--- config.mk ---
export PLATFORM = ihp-sg13g2
export DESIGN_NAME = mac_sequencer_flat
export DESIGN_NICKNAME = d
export VERILOG_FILES = /design/src/rtl/nn_pkg.sv /design/src/rtl/mac_sequencer_if.sv /design/src/rtl/mac_sequencer_operand_bank.sv /design/src/rtl/mac_sequencer.sv /design/src/flat_wrapper.sv
export SDC_FILE = /design/constraint.sdc
export NUM_CORES = 1
export LEC_CHECK = 0
export ABC_AREA = 1
export BUFFER_PORTS_ARGS = -buffer_cell sg13g2_buf_2
export CAP_MARGIN = 20
export CELL_PAD_IN_SITES_DETAIL_PLACEMENT = 1
export CELL_PAD_IN_SITES_GLOBAL_PLACEMENT = 1
export CORE_MARGIN = 18
export CORE_UTILIZATION = 40
export DETAILED_ROUTE_END_ITERATION = 8
export HOLD_SLACK_MARGIN = 0.02
export PLACE_DENSITY = 0.76
export SYNTH_ARGS = -nofsm -noshare
export SYNTH_HDL_FRONTEND = slang
export SYNTH_SLANG_ARGS = --single-unit
export TNS_END_PERCENT = 10
--- constraint.sdc ---
create_clock -name clk -period 12.21 [get_ports clk]
set_input_delay 1.221 -clock clk [delete_from_list [all_inputs] [get_ports clk]]
set_output_delay 1.221 -clock clk [all_outputs]
set_load 0.005 [all_outputs]
--- src/rtl/nn_pkg.sv ---
// Shared Q-format constants, sequencer state encoding and index-width helper
// for the neuron MAC datapath.
package nn_pkg;

    localparam int unsigned n        = 32;
    localparam int unsigned intbits  = 12;
    localparam int unsigned fracbits = 20;
    localparam logic [n-1:0] ONE     = n'(1) << fracbits;

    typedef enum logic [2:0] {
        StIdle,
        StClear,
        StStream,
        StFinish,
        StCapture
    } state_t;

    // Index width for an S-entry bank; never narrower than one bit.
    function automatic int unsigned IDX_W(input int unsigned s);
        if (s > 32'd1) return $unsigned($clog2(s));
        return 32'd1;
    endfunction

endpackage

--- src/rtl/mac_sequencer_if.sv ---
// Pair-stream bus between the MAC sequencer (master) and the per-neuron
// multiply-accumulate datapath (slave).
interface mac_if #(
    parameter int unsigned n = 32
);

    logic [n-1:0] W;
    logic [n-1:0] X;
    logic         pair_valid;
    logic         acc_clr;
    logic         finished;
    logic [n-1:0] sum_in;

    modport master (
        output W,
        output X,
        output pair_valid,
        output acc_clr,
        output finished,
        input  sum_in
    );

    modport slave (
        input  W,
        input  X,
        input  pair_valid,
        input  acc_clr,
        input  finished,
        output sum_in
    );

endinterface

--- src/rtl/mac_sequencer_operand_bank.sv ---
// S x n operand register file: one write port, one asynchronous read port,
// cleared on reset. Out-of-range addresses are ignored on write, read as 0.
module operand_bank #(
    parameter int unsigned S  = 8,
    parameter int unsigned n  = 32,
    parameter int unsigned AW = nn_pkg::IDX_W(S)
) (
    input  logic          clk,
    input  logic          reset_n,
    input  logic          we,
    input  logic [AW-1:0] waddr,
    input  logic [n-1:0]  wdata,
    input  logic [AW-1:0] raddr,
    output logic [n-1:0]  rdata
);

    import nn_pkg::*;

    logic [n-1:0] mem_q [S];
    logic         waddr_ok;
    logic         raddr_ok;

    assign waddr_ok = (32'(waddr) < S);
    assign raddr_ok = (32'(raddr) < S);

    always_ff @(posedge clk or negedge reset_n) begin
        if (!reset_n) begin
            for (int unsigned i = 0; i < S; i++) begin
                mem_q[i] <= '0;
            end
        end else if (we && waddr_ok) begin
            mem_q[waddr] <= wdata;
        end
    end

    assign rdata = raddr_ok ? mem_q[raddr] : '0;

endmodule

--- src/rtl/mac_sequencer.sv ---
// Initiator side of the neuron MAC interface: holds S weight/input pairs,
// streams them to the accumulator, then captures its rectified sum.
module mac_sequencer #(
    parameter int unsigned S        = 8,
    parameter int unsigned n        = nn_pkg::n,
    parameter int unsigned intbits  = nn_pkg::intbits,
    parameter int unsigned fracbits = nn_pkg::fracbits
) (
    input  logic                        clk,
    input  logic                        reset_n,
    input  logic                        wr_en,
    input  logic                        wr_sel,
    input  logic [nn_pkg::IDX_W(S)-1:0] wr_addr,
    input  logic [n-1:0]                wr_data,
    input  logic                        start,
    output logic                        busy,
    output logic                        done,
    output logic [n-1:0]                result,
    mac_if.master                       mac
);

    import nn_pkg::*;

    localparam int unsigned IdxW = IDX_W(S);
    localparam logic [IdxW-1:0] KLast = IdxW'(S - 1);

    if (S < 2 || intbits + fracbits != n) begin : g_bad_cfg
        $error("mac_sequencer: S must be >= 2 and intbits + fracbits must equal n");
    end

    // Reset asserts asynchronously but releases on a clock edge.
    logic [1:0] rst_sync_q;
    logic       rst_int_n;

    always_ff @(posedge clk or negedge reset_n) begin
        if (!reset_n) begin
            rst_sync_q <= '0;
        end else begin
            rst_sync_q <= {rst_sync_q[0], 1'b1};
        end
    end

    assign rst_int_n = rst_sync_q[1];

    state_t          state_q;
    logic [IdxW-1:0] k_q;
    logic            busy_q;
    logic            done_q;
    logic            pv_q;
    logic            clr_q;
    logic            fin_q;
    logic [n-1:0]    w_q;
    logic [n-1:0]    x_q;
    logic [n-1:0]    result_q;

    logic            idle_wr;
    logic            w_we;
    logic            x_we;
    logic [n-1:0]    w_rd;
    logic [n-1:0]    x_rd;

    assign idle_wr = wr_en && (state_q == StIdle);
    assign w_we    = idle_wr && !wr_sel;
    assign x_we    = idle_wr && wr_sel;

    operand_bank #(
        .S  (S),
        .n  (n),
        .AW (IdxW)
    ) u_wbank (
        .clk     (clk),
        .reset_n (rst_int_n),
        .we      (w_we),
        .waddr   (wr_addr),
        .wdata   (wr_data),
        .raddr   (k_q),
        .rdata   (w_rd)
    );

    operand_bank #(
        .S  (S),
        .n  (n),
        .AW (IdxW)
    ) u_xbank (
        .clk     (clk),
        .reset_n (rst_int_n),
        .we      (x_we),
        .waddr   (wr_addr),
        .wdata   (wr_data),
        .raddr   (k_q),
        .rdata   (x_rd)
    );

    // Every strobe and the W/X pair default low each cycle; only the state
    // that owns a signal raises it.
    always_ff @(posedge clk or negedge rst_int_n) begin
        if (!rst_int_n) begin
            state_q  <= StIdle;
            k_q      <= '0;
            busy_q   <= 1'b0;
            done_q   <= 1'b0;
            pv_q     <= 1'b0;
            clr_q    <= 1'b0;
            fin_q    <= 1'b0;
            w_q      <= '0;
            x_q      <= '0;
            result_q <= '0;
        end else begin
            done_q <= 1'b0;
            pv_q   <= 1'b0;
            clr_q  <= 1'b0;
            fin_q  <= 1'b0;
            w_q    <= '0;
            x_q    <= '0;
            unique case (state_q)
                StIdle: begin
                    if (start) begin
                        state_q <= StClear;
                        busy_q  <= 1'b1;
                    end
                end
                StClear: begin
                    clr_q   <= 1'b1;
                    k_q     <= '0;
                    state_q <= StStream;
                end
                StStream: begin
                    w_q  <= w_rd;
                    x_q  <= x_rd;
                    pv_q <= 1'b1;
                    k_q  <= k_q + IdxW'(1);
                    if (k_q == KLast) begin
                        state_q <= StFinish;
                    end
                end
                StFinish: begin
                    fin_q   <= 1'b1;
                    k_q     <= '0;
                    state_q <= StCapture;
                end
                StCapture: begin
                    result_q <= mac.sum_in;
                    done_q   <= 1'b1;
                    busy_q   <= 1'b0;
                    state_q  <= StIdle;
                end
                default: begin
                    busy_q  <= 1'b0;
                    state_q <= StIdle;
                end
            endcase
        end
    end

    assign busy           = busy_q;
    assign done           = done_q;
    assign result         = result_q;
    assign mac.W          = w_q;
    assign mac.X          = x_q;
    assign mac.pair_valid = pv_q;
    assign mac.acc_clr    = clr_q;
    assign mac.finished   = fin_q;

endmodule
--- src/flat_wrapper.sv ---
// flat-port wrapper written by rule: the top's interface ports become plain ports
module mac_sequencer_flat import nn_pkg::*;
#(
    parameter int unsigned S        = 8,
    parameter int unsigned n        = nn_pkg::n,
    parameter int unsigned intbits  = nn_pkg::intbits,
    parameter int unsigned fracbits = nn_pkg::fracbits
)
  (clk, reset_n, wr_en, wr_sel, wr_addr, wr_data, start, busy, done, result, mac_W, mac_X, mac_pair_valid, mac_acc_clr, mac_finished, mac_sum_in);
  mac_if #(.n(n)) mac_i ();
  input  logic clk;
  input  logic reset_n;
  input  logic wr_en;
  input  logic wr_sel;
  input  logic [nn_pkg::IDX_W(S)-1:0] wr_addr;
  input  logic [n-1:0] wr_data;
  input  logic start;
  output logic busy;
  output logic done;
  output logic [n-1:0] result;
  output wire logic [$bits(mac_i.W)-1:0] mac_W;
  output wire logic [$bits(mac_i.X)-1:0] mac_X;
  output wire logic [$bits(mac_i.pair_valid)-1:0] mac_pair_valid;
  output wire logic [$bits(mac_i.acc_clr)-1:0] mac_acc_clr;
  output wire logic [$bits(mac_i.finished)-1:0] mac_finished;
  input wire logic [$bits(mac_i.sum_in)-1:0] mac_sum_in;
  assign mac_W = mac_i.W;
  assign mac_X = mac_i.X;
  assign mac_pair_valid = mac_i.pair_valid;
  assign mac_acc_clr = mac_i.acc_clr;
  assign mac_finished = mac_i.finished;
  assign mac_i.sum_in = mac_sum_in;
  mac_sequencer #(.S(S), .n(n), .intbits(intbits), .fracbits(fracbits)) u_core (.clk(clk), .reset_n(reset_n), .wr_en(wr_en), .wr_sel(wr_sel), .wr_addr(wr_addr), .wr_data(wr_data), .start(start), .busy(busy), .done(done), .result(result), .mac(mac_i));
endmodule
==> results of run 1 <==
==> logic make-up (layout without fill, tap and decap cells) <==
logic type / after synthesis / in the layout / share of synthesized area, %
compound gates: 61 / 61 / 0.9197
buf+inv: 444 / 896 / 11.53
flops: 621 / 621 / 50.40
mux: 32 / 32 / 0.9618
other cells: 1 / 1 / 0.01202
simple gates: 2559 / 2559 / 36.18
==> report_power, final <==
part / switching [mW] / total (mW) / internal (mW)
clock network: 0.627 / 1.79 / 1.16
registers: 0.359 / 4.47 / 4.11
logic: 1.01 / 1.77 / 0.760
total: 2.00 / 8.03 / 6.03
==> routing by layer <==
layer / vias to the layer above / track usage [%]
Metal5: - / 0
Metal4: 7 / 0.2260
Metal3: 559 / 18.06
Metal2: 12830 / 24.90
Metal1: 13240 / -
==> state kept, by name, summed over array words and instances (netlist names) <==
| register | count |
|---|---|
| u_core.u_wbank.mem_q | 256 |
| u_core.u_xbank.mem_q | 256 |
| u_core.mac.W | 32 |
| u_core.mac.X | 32 |
| u_core.result | 32 |
| u_core.k_q | 3 |
| u_core.state_q | 3 |
| u_core.rst_sync_q | 2 |
| u_core.busy | 1 |
| u_core.done | 1 |
| u_core.mac.acc_clr | 1 |
| u_core.mac.finished | 1 |
| u_core.mac.pair_valid | 1 |
==> cell type report <==
| class | instances | area [µm²] | area share [%] |
|---|---|---|---|
| Sequential cell | 621 | 30420 | 47.70 |
| Inverter | 90 | 491.7 | 0.7710 |
| Multi-Input combinational cell | 2652 | 22980 | 36.03 |
| Tie cell | 1 | 7.258 | 0.01138 |
| Timing Repair Buffer | 708 | 5450 | 8.547 |
| Clock buffer | 98 | 4424 | 6.936 |
==> final timing paths <==
kind                       slack, ps                        end  cells after the start            startpoint
min reg2reg                      190       u_core.rst_sync_q[1]                      0  u_core.rst_sync_q[0]
min in group asynchronous        390  u_core.u_wbank.mem_q[112]                      0  u_core.rst_sync_q[1]
max                             9030   u_core.u_wbank.mem_q[12]                     10            wr_addr[2]
max reg2reg                     9150   u_core.u_xbank.mem_q[28]                     10  u_core.rst_sync_q[1]
max in group asynchronous       9150   u_core.u_xbank.mem_q[28]                     10  u_core.rst_sync_q[1]
min                              190       u_core.rst_sync_q[1]                      0  u_core.rst_sync_q[0]
==> stage by stage <==
stage / instance area (µm²) / util (%) / hold slack [ps]
after floorplan: 60370 / - / 183.6
after global placement: 59350 / 39.69 / 184.1
after detailed placement: 59350 / 39.69 / 184.8
after CTS: 63770 / 42.65 / 192.6
after global routing: 63770 / 42.65 / 197.3
final: 63770 / 42.65 / 191.5
==> cells in the final DEF (no fill, tap or decap) <==
cell type	n
nand2b_1	147
buf_16	97
a22oi_1	1
nand3_1	700
a21oi_1	24
tiehi	1
inv_1	89
nand2_1	995
o21ai_1	36
nor3_2	10
buf_8	1
nor2b_1	114
nor3_1	78
buf_1	536
buf_2	172
nor2_2	2
inv_2	1
mux2_1	32
or2_1	1
nand2_2	352
nand2b_2	1
dfrbpq_1	621
nor2_1	159
==> out/results.tsv, run 1 <==
metric	value	unit
DP HPWL	112.4	mm
Synth Cell Area	0.06037	mm²
routability cong.	0.4570	
post-synth top area cell	dfrbpq_1	
Clock Latency Late Sink	360	ps
leakage dissipation	5316	nW
number of buffers added on ports	172	
CTS tree	built	
GRT Total Usage	10.65	%
Starting Density	40.37	%
failing checks	max-fanout violations	
Die ar.	0.1802	mm²
DR WL/cell	35.92	µm
post-CTS setup buffers	0	
Metal2 WL	75.13	mm
ratio of cells with drive above 1 in the final layout	15.25	%
Core ar.	0.1495	mm²
GRT overflow	0	
first drt pass iteration count	5	
Layout area overhead	5.641	%
Rows	102	
# setup viols final	0	
Pwr Total	8.033	mW
largest net degree at the start of global routing	17	
prevailing post-synth register cell	dfrbpq_1	
max incr delay on CP	380	ps
CP endpoint kind	flop	
Detailed Route Iter0 Violations	1423	
IO Pins	173	
buffer and inverter count on the worst path	7	
CTS sink count	621	
Die H	424.5	µm
setup repair after global routing missed its margin	no	
antenna violations before repair	0	
CTS Hold Bufs	0	
Non-Filler Instances	4170	
synthesized flop and latch total	621	
synth warn	1	
syn_nets	3790	
final hold vios	0	
Synth top area share	50.40	%
worst endpoint required time	12450	ps
Synth Instances	3718	
Seq/Total Area, Yosys	50.40	%
Hold Crit Class	flop to flop	
routed vias	26640	
Max Slew Vio Count	0	
dominant cells by area after synthesis	dfrbpq_1 (50%), nand2_1 (12%), nand3_1 (11%), nand2_2 (6.3%), buf_16 (6.0%)	
n_diodes	0	
crit path kind	input pin to flop	
status	complete, but fails checks	
Crit-path slowest cell	nor3_2	
number of remaining DRC errors	0	
Metal4 wire length	4.519	mm
setup ws final	9032	ps
final wirelength	149.8	mm
CTS H-Tree Depth	4	
Root Buffer	buf_16	
highest routed layer	Metal5	
Worst Clk Skew	34.15	ps
Tapcells	0	
dpl cells	4072	
nets	4241	
minimum clock period	3178	ps
first-pass GRT wire length	222.6	mm
max-fanout violation count	1	
Die W	424.5	µm
Worst Max-Slew Pin Slew	501.5	ps
count leader, synth	nand2_1	
Post-synth top cells	nand2_1 (995), nand3_1 (700), dfrbpq_1 (621), nand2_2 (352), nor2_1 (159)	
DRT antenna net count	0	
Top delay family on crit path	buffers and inverters	
vias in the first global route	28080	
fin crit share	26.03	%
CTS Buffer Depth	3	
post-placement setup slack	8690	ps
Worst-path clk slew	30	ps
Synth cell types	24	
total CTS buffers	95	
Rel. slew slack	80.00	%
crit-path max FO	8	
Max Freq	314.7	MHz
Fill cells	10420	
Peak VDD IR	7.430	mV
WL Metal3	70.04	mm
MaxCap Viol Count	0	
setup_tns	0	ps
vias per inst	6.387	
worst path cell trace	buf_2, inv_1, nor3_2, buf_1, buf_1, buf_1, buf_1, buf_1, nand3_1, nand2_1	
syn avg cell area	16.24	µm²
post-CTS sizing	0	
Worst setup SP type	input pin	
most used cell, CP	buf_1	
WP data arrival	3410	ps
pwr dens	126.0	mW/mm²
No activity file was read; power rests on OpenSTA's default activity.
==> run 2, diff against run 1 <==
--- a/config.mk
+++ b/config.mk
@@ -5,7 +5,7 @@
 export SDC_FILE = /design/constraint.sdc
 export NUM_CORES = 1
 export LEC_CHECK = 0
-export ABC_AREA = 1
+export ABC_AREA = 0
 export BUFFER_PORTS_ARGS = -buffer_cell sg13g2_buf_2
 export CAP_MARGIN = 20
 export CELL_PAD_IN_SITES_DETAIL_PLACEMENT = 1
@@ -14,7 +14,7 @@
 export CORE_UTILIZATION = 40
 export DETAILED_ROUTE_END_ITERATION = 8
 export HOLD_SLACK_MARGIN = 0.02
-export PLACE_DENSITY = 0.76
+export PLACE_DENSITY = 0.73
 export SYNTH_ARGS = -nofsm -noshare
 export SYNTH_HDL_FRONTEND = slang
 export SYNTH_SLANG_ARGS = --single-unit
==> constraint.sdc (replaced) <==
create_clock -name clk -period 3.1 [get_ports clk]
set_input_delay 0.31 -clock clk [delete_from_list [all_inputs] [get_ports clk]]
set_output_delay 0.31 -clock clk [all_outputs]
set_load 0.005 [all_outputs]
==> out/results.tsv, run 2 <==
metric	value	unit
status	complete, but fails checks	
failing checks	max-fanout violations	
Synth Cell Area	0.05097	mm²
CP endpoint kind	flop	
Rel. slew slack	60.57	%
Worst-path clk slew	30	ps
Synth top area share	59.69	%
Clock Latency Late Sink	350	ps
largest net degree at the start of global routing	17	
Critical Path Start	u_core.state_q[2]	
Metal4 wire length	550	µm
Metal2 WL	52.39	mm
Post-synth top cells	dfrbpq_1 (621), mux2_1 (544), mux4_1 (128), buf_1 (81), nand4_1 (72)	
setup repair after global routing missed its margin	no	
Max Freq	479.1	MHz
Synth cell types	30	
syn avg cell area	29.09	µm²
R2R Path End	u_core.u_xbank.mem_q[51]	
DRT antenna net count	0	
DP HPWL	72.54	mm
vias in the first global route	17980	
# setup viols final	0	
fin crit share	67.33	%
synth warn	1	
Peak VDD IR	4.335	mV
vias per inst	7.279	
routed vias	15780	
total CTS buffers	95	
Starting Density	40.22	%
Synth Instances	1752	
nets	2238	
first drt pass iteration count	4	
Non-Filler Instances	2168	
pwr dens	551.0	mW/mm²
Finished Core Util	44.29	%
reg-to-reg startpoint	u_core.state_q[2]	
syn_nets	1824	
number of remaining DRC errors	0	
count leader, synth	dfrbpq_1	
Worst Max-Slew Pin Slew	988.7	ps
WP data arrival	2300	ps
clock share of power	22.4	%
minimum clock period	2087	ps
dpl cell area	0.05170	mm²
Die H	393.0	µm
post-synth top area cell	dfrbpq_1	
Root Buffer	buf_16	
crit path kind	flop to flop	
CTS Buffer Depth	3	
MaxCap Viol Count	0	
Max Slew Vio Count	0	
commonest non-fill, non-tap cell in the layout	dfrbpq_1	
Comb pwr share	21.1	%
CTS Hold Bufs	0	
cell internal pwr	24.71	mW
post-placement setup slack	1040	ps
crit-path max FO	8	
WL Metal3	45.86	mm
number of buffers added on ports	172	
Worst setup SP type	flop	
biggest regs	u_core.u_wbank.mem_q: 256 flops, u_core.u_xbank.mem_q: 256 flops	
Seq/Total Area, Yosys	59.69	%
routability cong.	0.4759	
max-fanout violation count	1	
post-CTS sizing	0	
leakage dissipation	4689	nW
Layout area overhead	10.13	%
FF-to-FF path depth	5	
prevailing post-synth register cell	dfrbpq_1	
first-pass GRT wire length	147.3	mm
Detailed Route Iter0 Violations	640	
Die ar.	0.1544	mm²
final wirelength	98.82	mm
setup_tns	0	ps
highest routed layer	Metal5	
dpl cells	2069	
Tapcells	0	
final hold vios	0	
Switching Fraction	20.10	%
CTS H-Tree Depth	4	
GRT Total Usage	8.251	%
register share of total power	56.5	%
ratio of cells with drive above 1 in the final layout	14.67	%
Final Cell Area	0.05613	mm²
Worst Clk Skew	23.42	ps
worst endpoint required time	3310	ps
Fin Hold WS	149.2	ps
dominant cells by area after synthesis	dfrbpq_1 (60%), mux2_1 (19%), mux4_1 (9.6%), buf_16 (2.8%), nand4_1 (1.5%)	
setup ws final	1013	ps
Die W	393.0	µm
Pwr Total	30.93	mW
antenna violations before repair	0	
CTS tree	built	
Core ar.	0.1267	mm²
post-CTS setup buffers	0	
Hold Crit Class	input pin to async pin	
Rows	94	
Psw	6.216	mW
flop2flop setup slack	1010	ps
synthesized flop and latch total	621	
GRT overflow	0	
DR WL/cell	45.58	µm
CTS sink count	621	
most frequent cells in the layout	dfrbpq_1 (620), mux2_1 (544), buf_1 (314)	
IO Pins	173	
run 2: cell types whose count changed in the layout (fill, tap and decap cells not counted), sizes merged, moves of 107 or more:
cell,previous run,this run
nand2,1347,4
nand2b,148,3
nor2b,114,7
nor2,161,8
mux2,32,544
mux4,0,128
nand3,700,1
buf,806,619
run 2: metal layers:
metal   track usage [%]  vias to the layer above
Metal1                -                     7827
Metal2            19.51                     7826
Metal3            13.98                      126
Metal4                0                        2
Metal5                0                        -
run 2: power by group through the flow:
stage,Sequential (mW),Clock [mW],Combinational [mW]
2_1_floorplan,17.3,0,4.99
3_3_place_gp,17.4,0,6.36
3_5_place_dp,17.6,0,6.51
4_1_cts,17.5,6.98,6.58
5_1_grt,17.8,7.26,7.03
6_report,17.5,6.94,6.51
run 2: cell type report:
cell class,count,area (µm²)
tie,1,7.258
fill,7463,70590
antenna,1,5.443
inverter,68,370.1
multi-input combinational,858,16670
timing repair buffer,521,4229
clock buffer,98,4424
sequential,621,30420
run 2: how the worst max path moves through the flow:
stage	endpoint	slack, ps
after detailed placement	u_core.u_xbank.mem_q[53]	1040
after global routing	u_core.u_xbank.mem_q[47]	870
after global placement	u_core.u_xbank.mem_q[53]	1140
after floorplan	u_core.busy	-2500
final	u_core.u_xbank.mem_q[51]	1010
after CTS	u_core.u_xbank.mem_q[47]	980
run 2: worst max-delay path: stages (launching register included):
cell and delay (ps):
dfrbpq_1 190, buf_1 160, or2_1 220, nor4_2 820, buf_4 380, mux2_1 190
run 2: cells by family after synthesis:
group                     synth area share, %
and+or+nand+nor                         2.439
other                                 0.01424
DFF                                     59.69
xor gates and xnor gates              0.02848
buffers and inverters                   7.590
muxes                                   28.93
AOI/OAI and AO/OA                       1.306
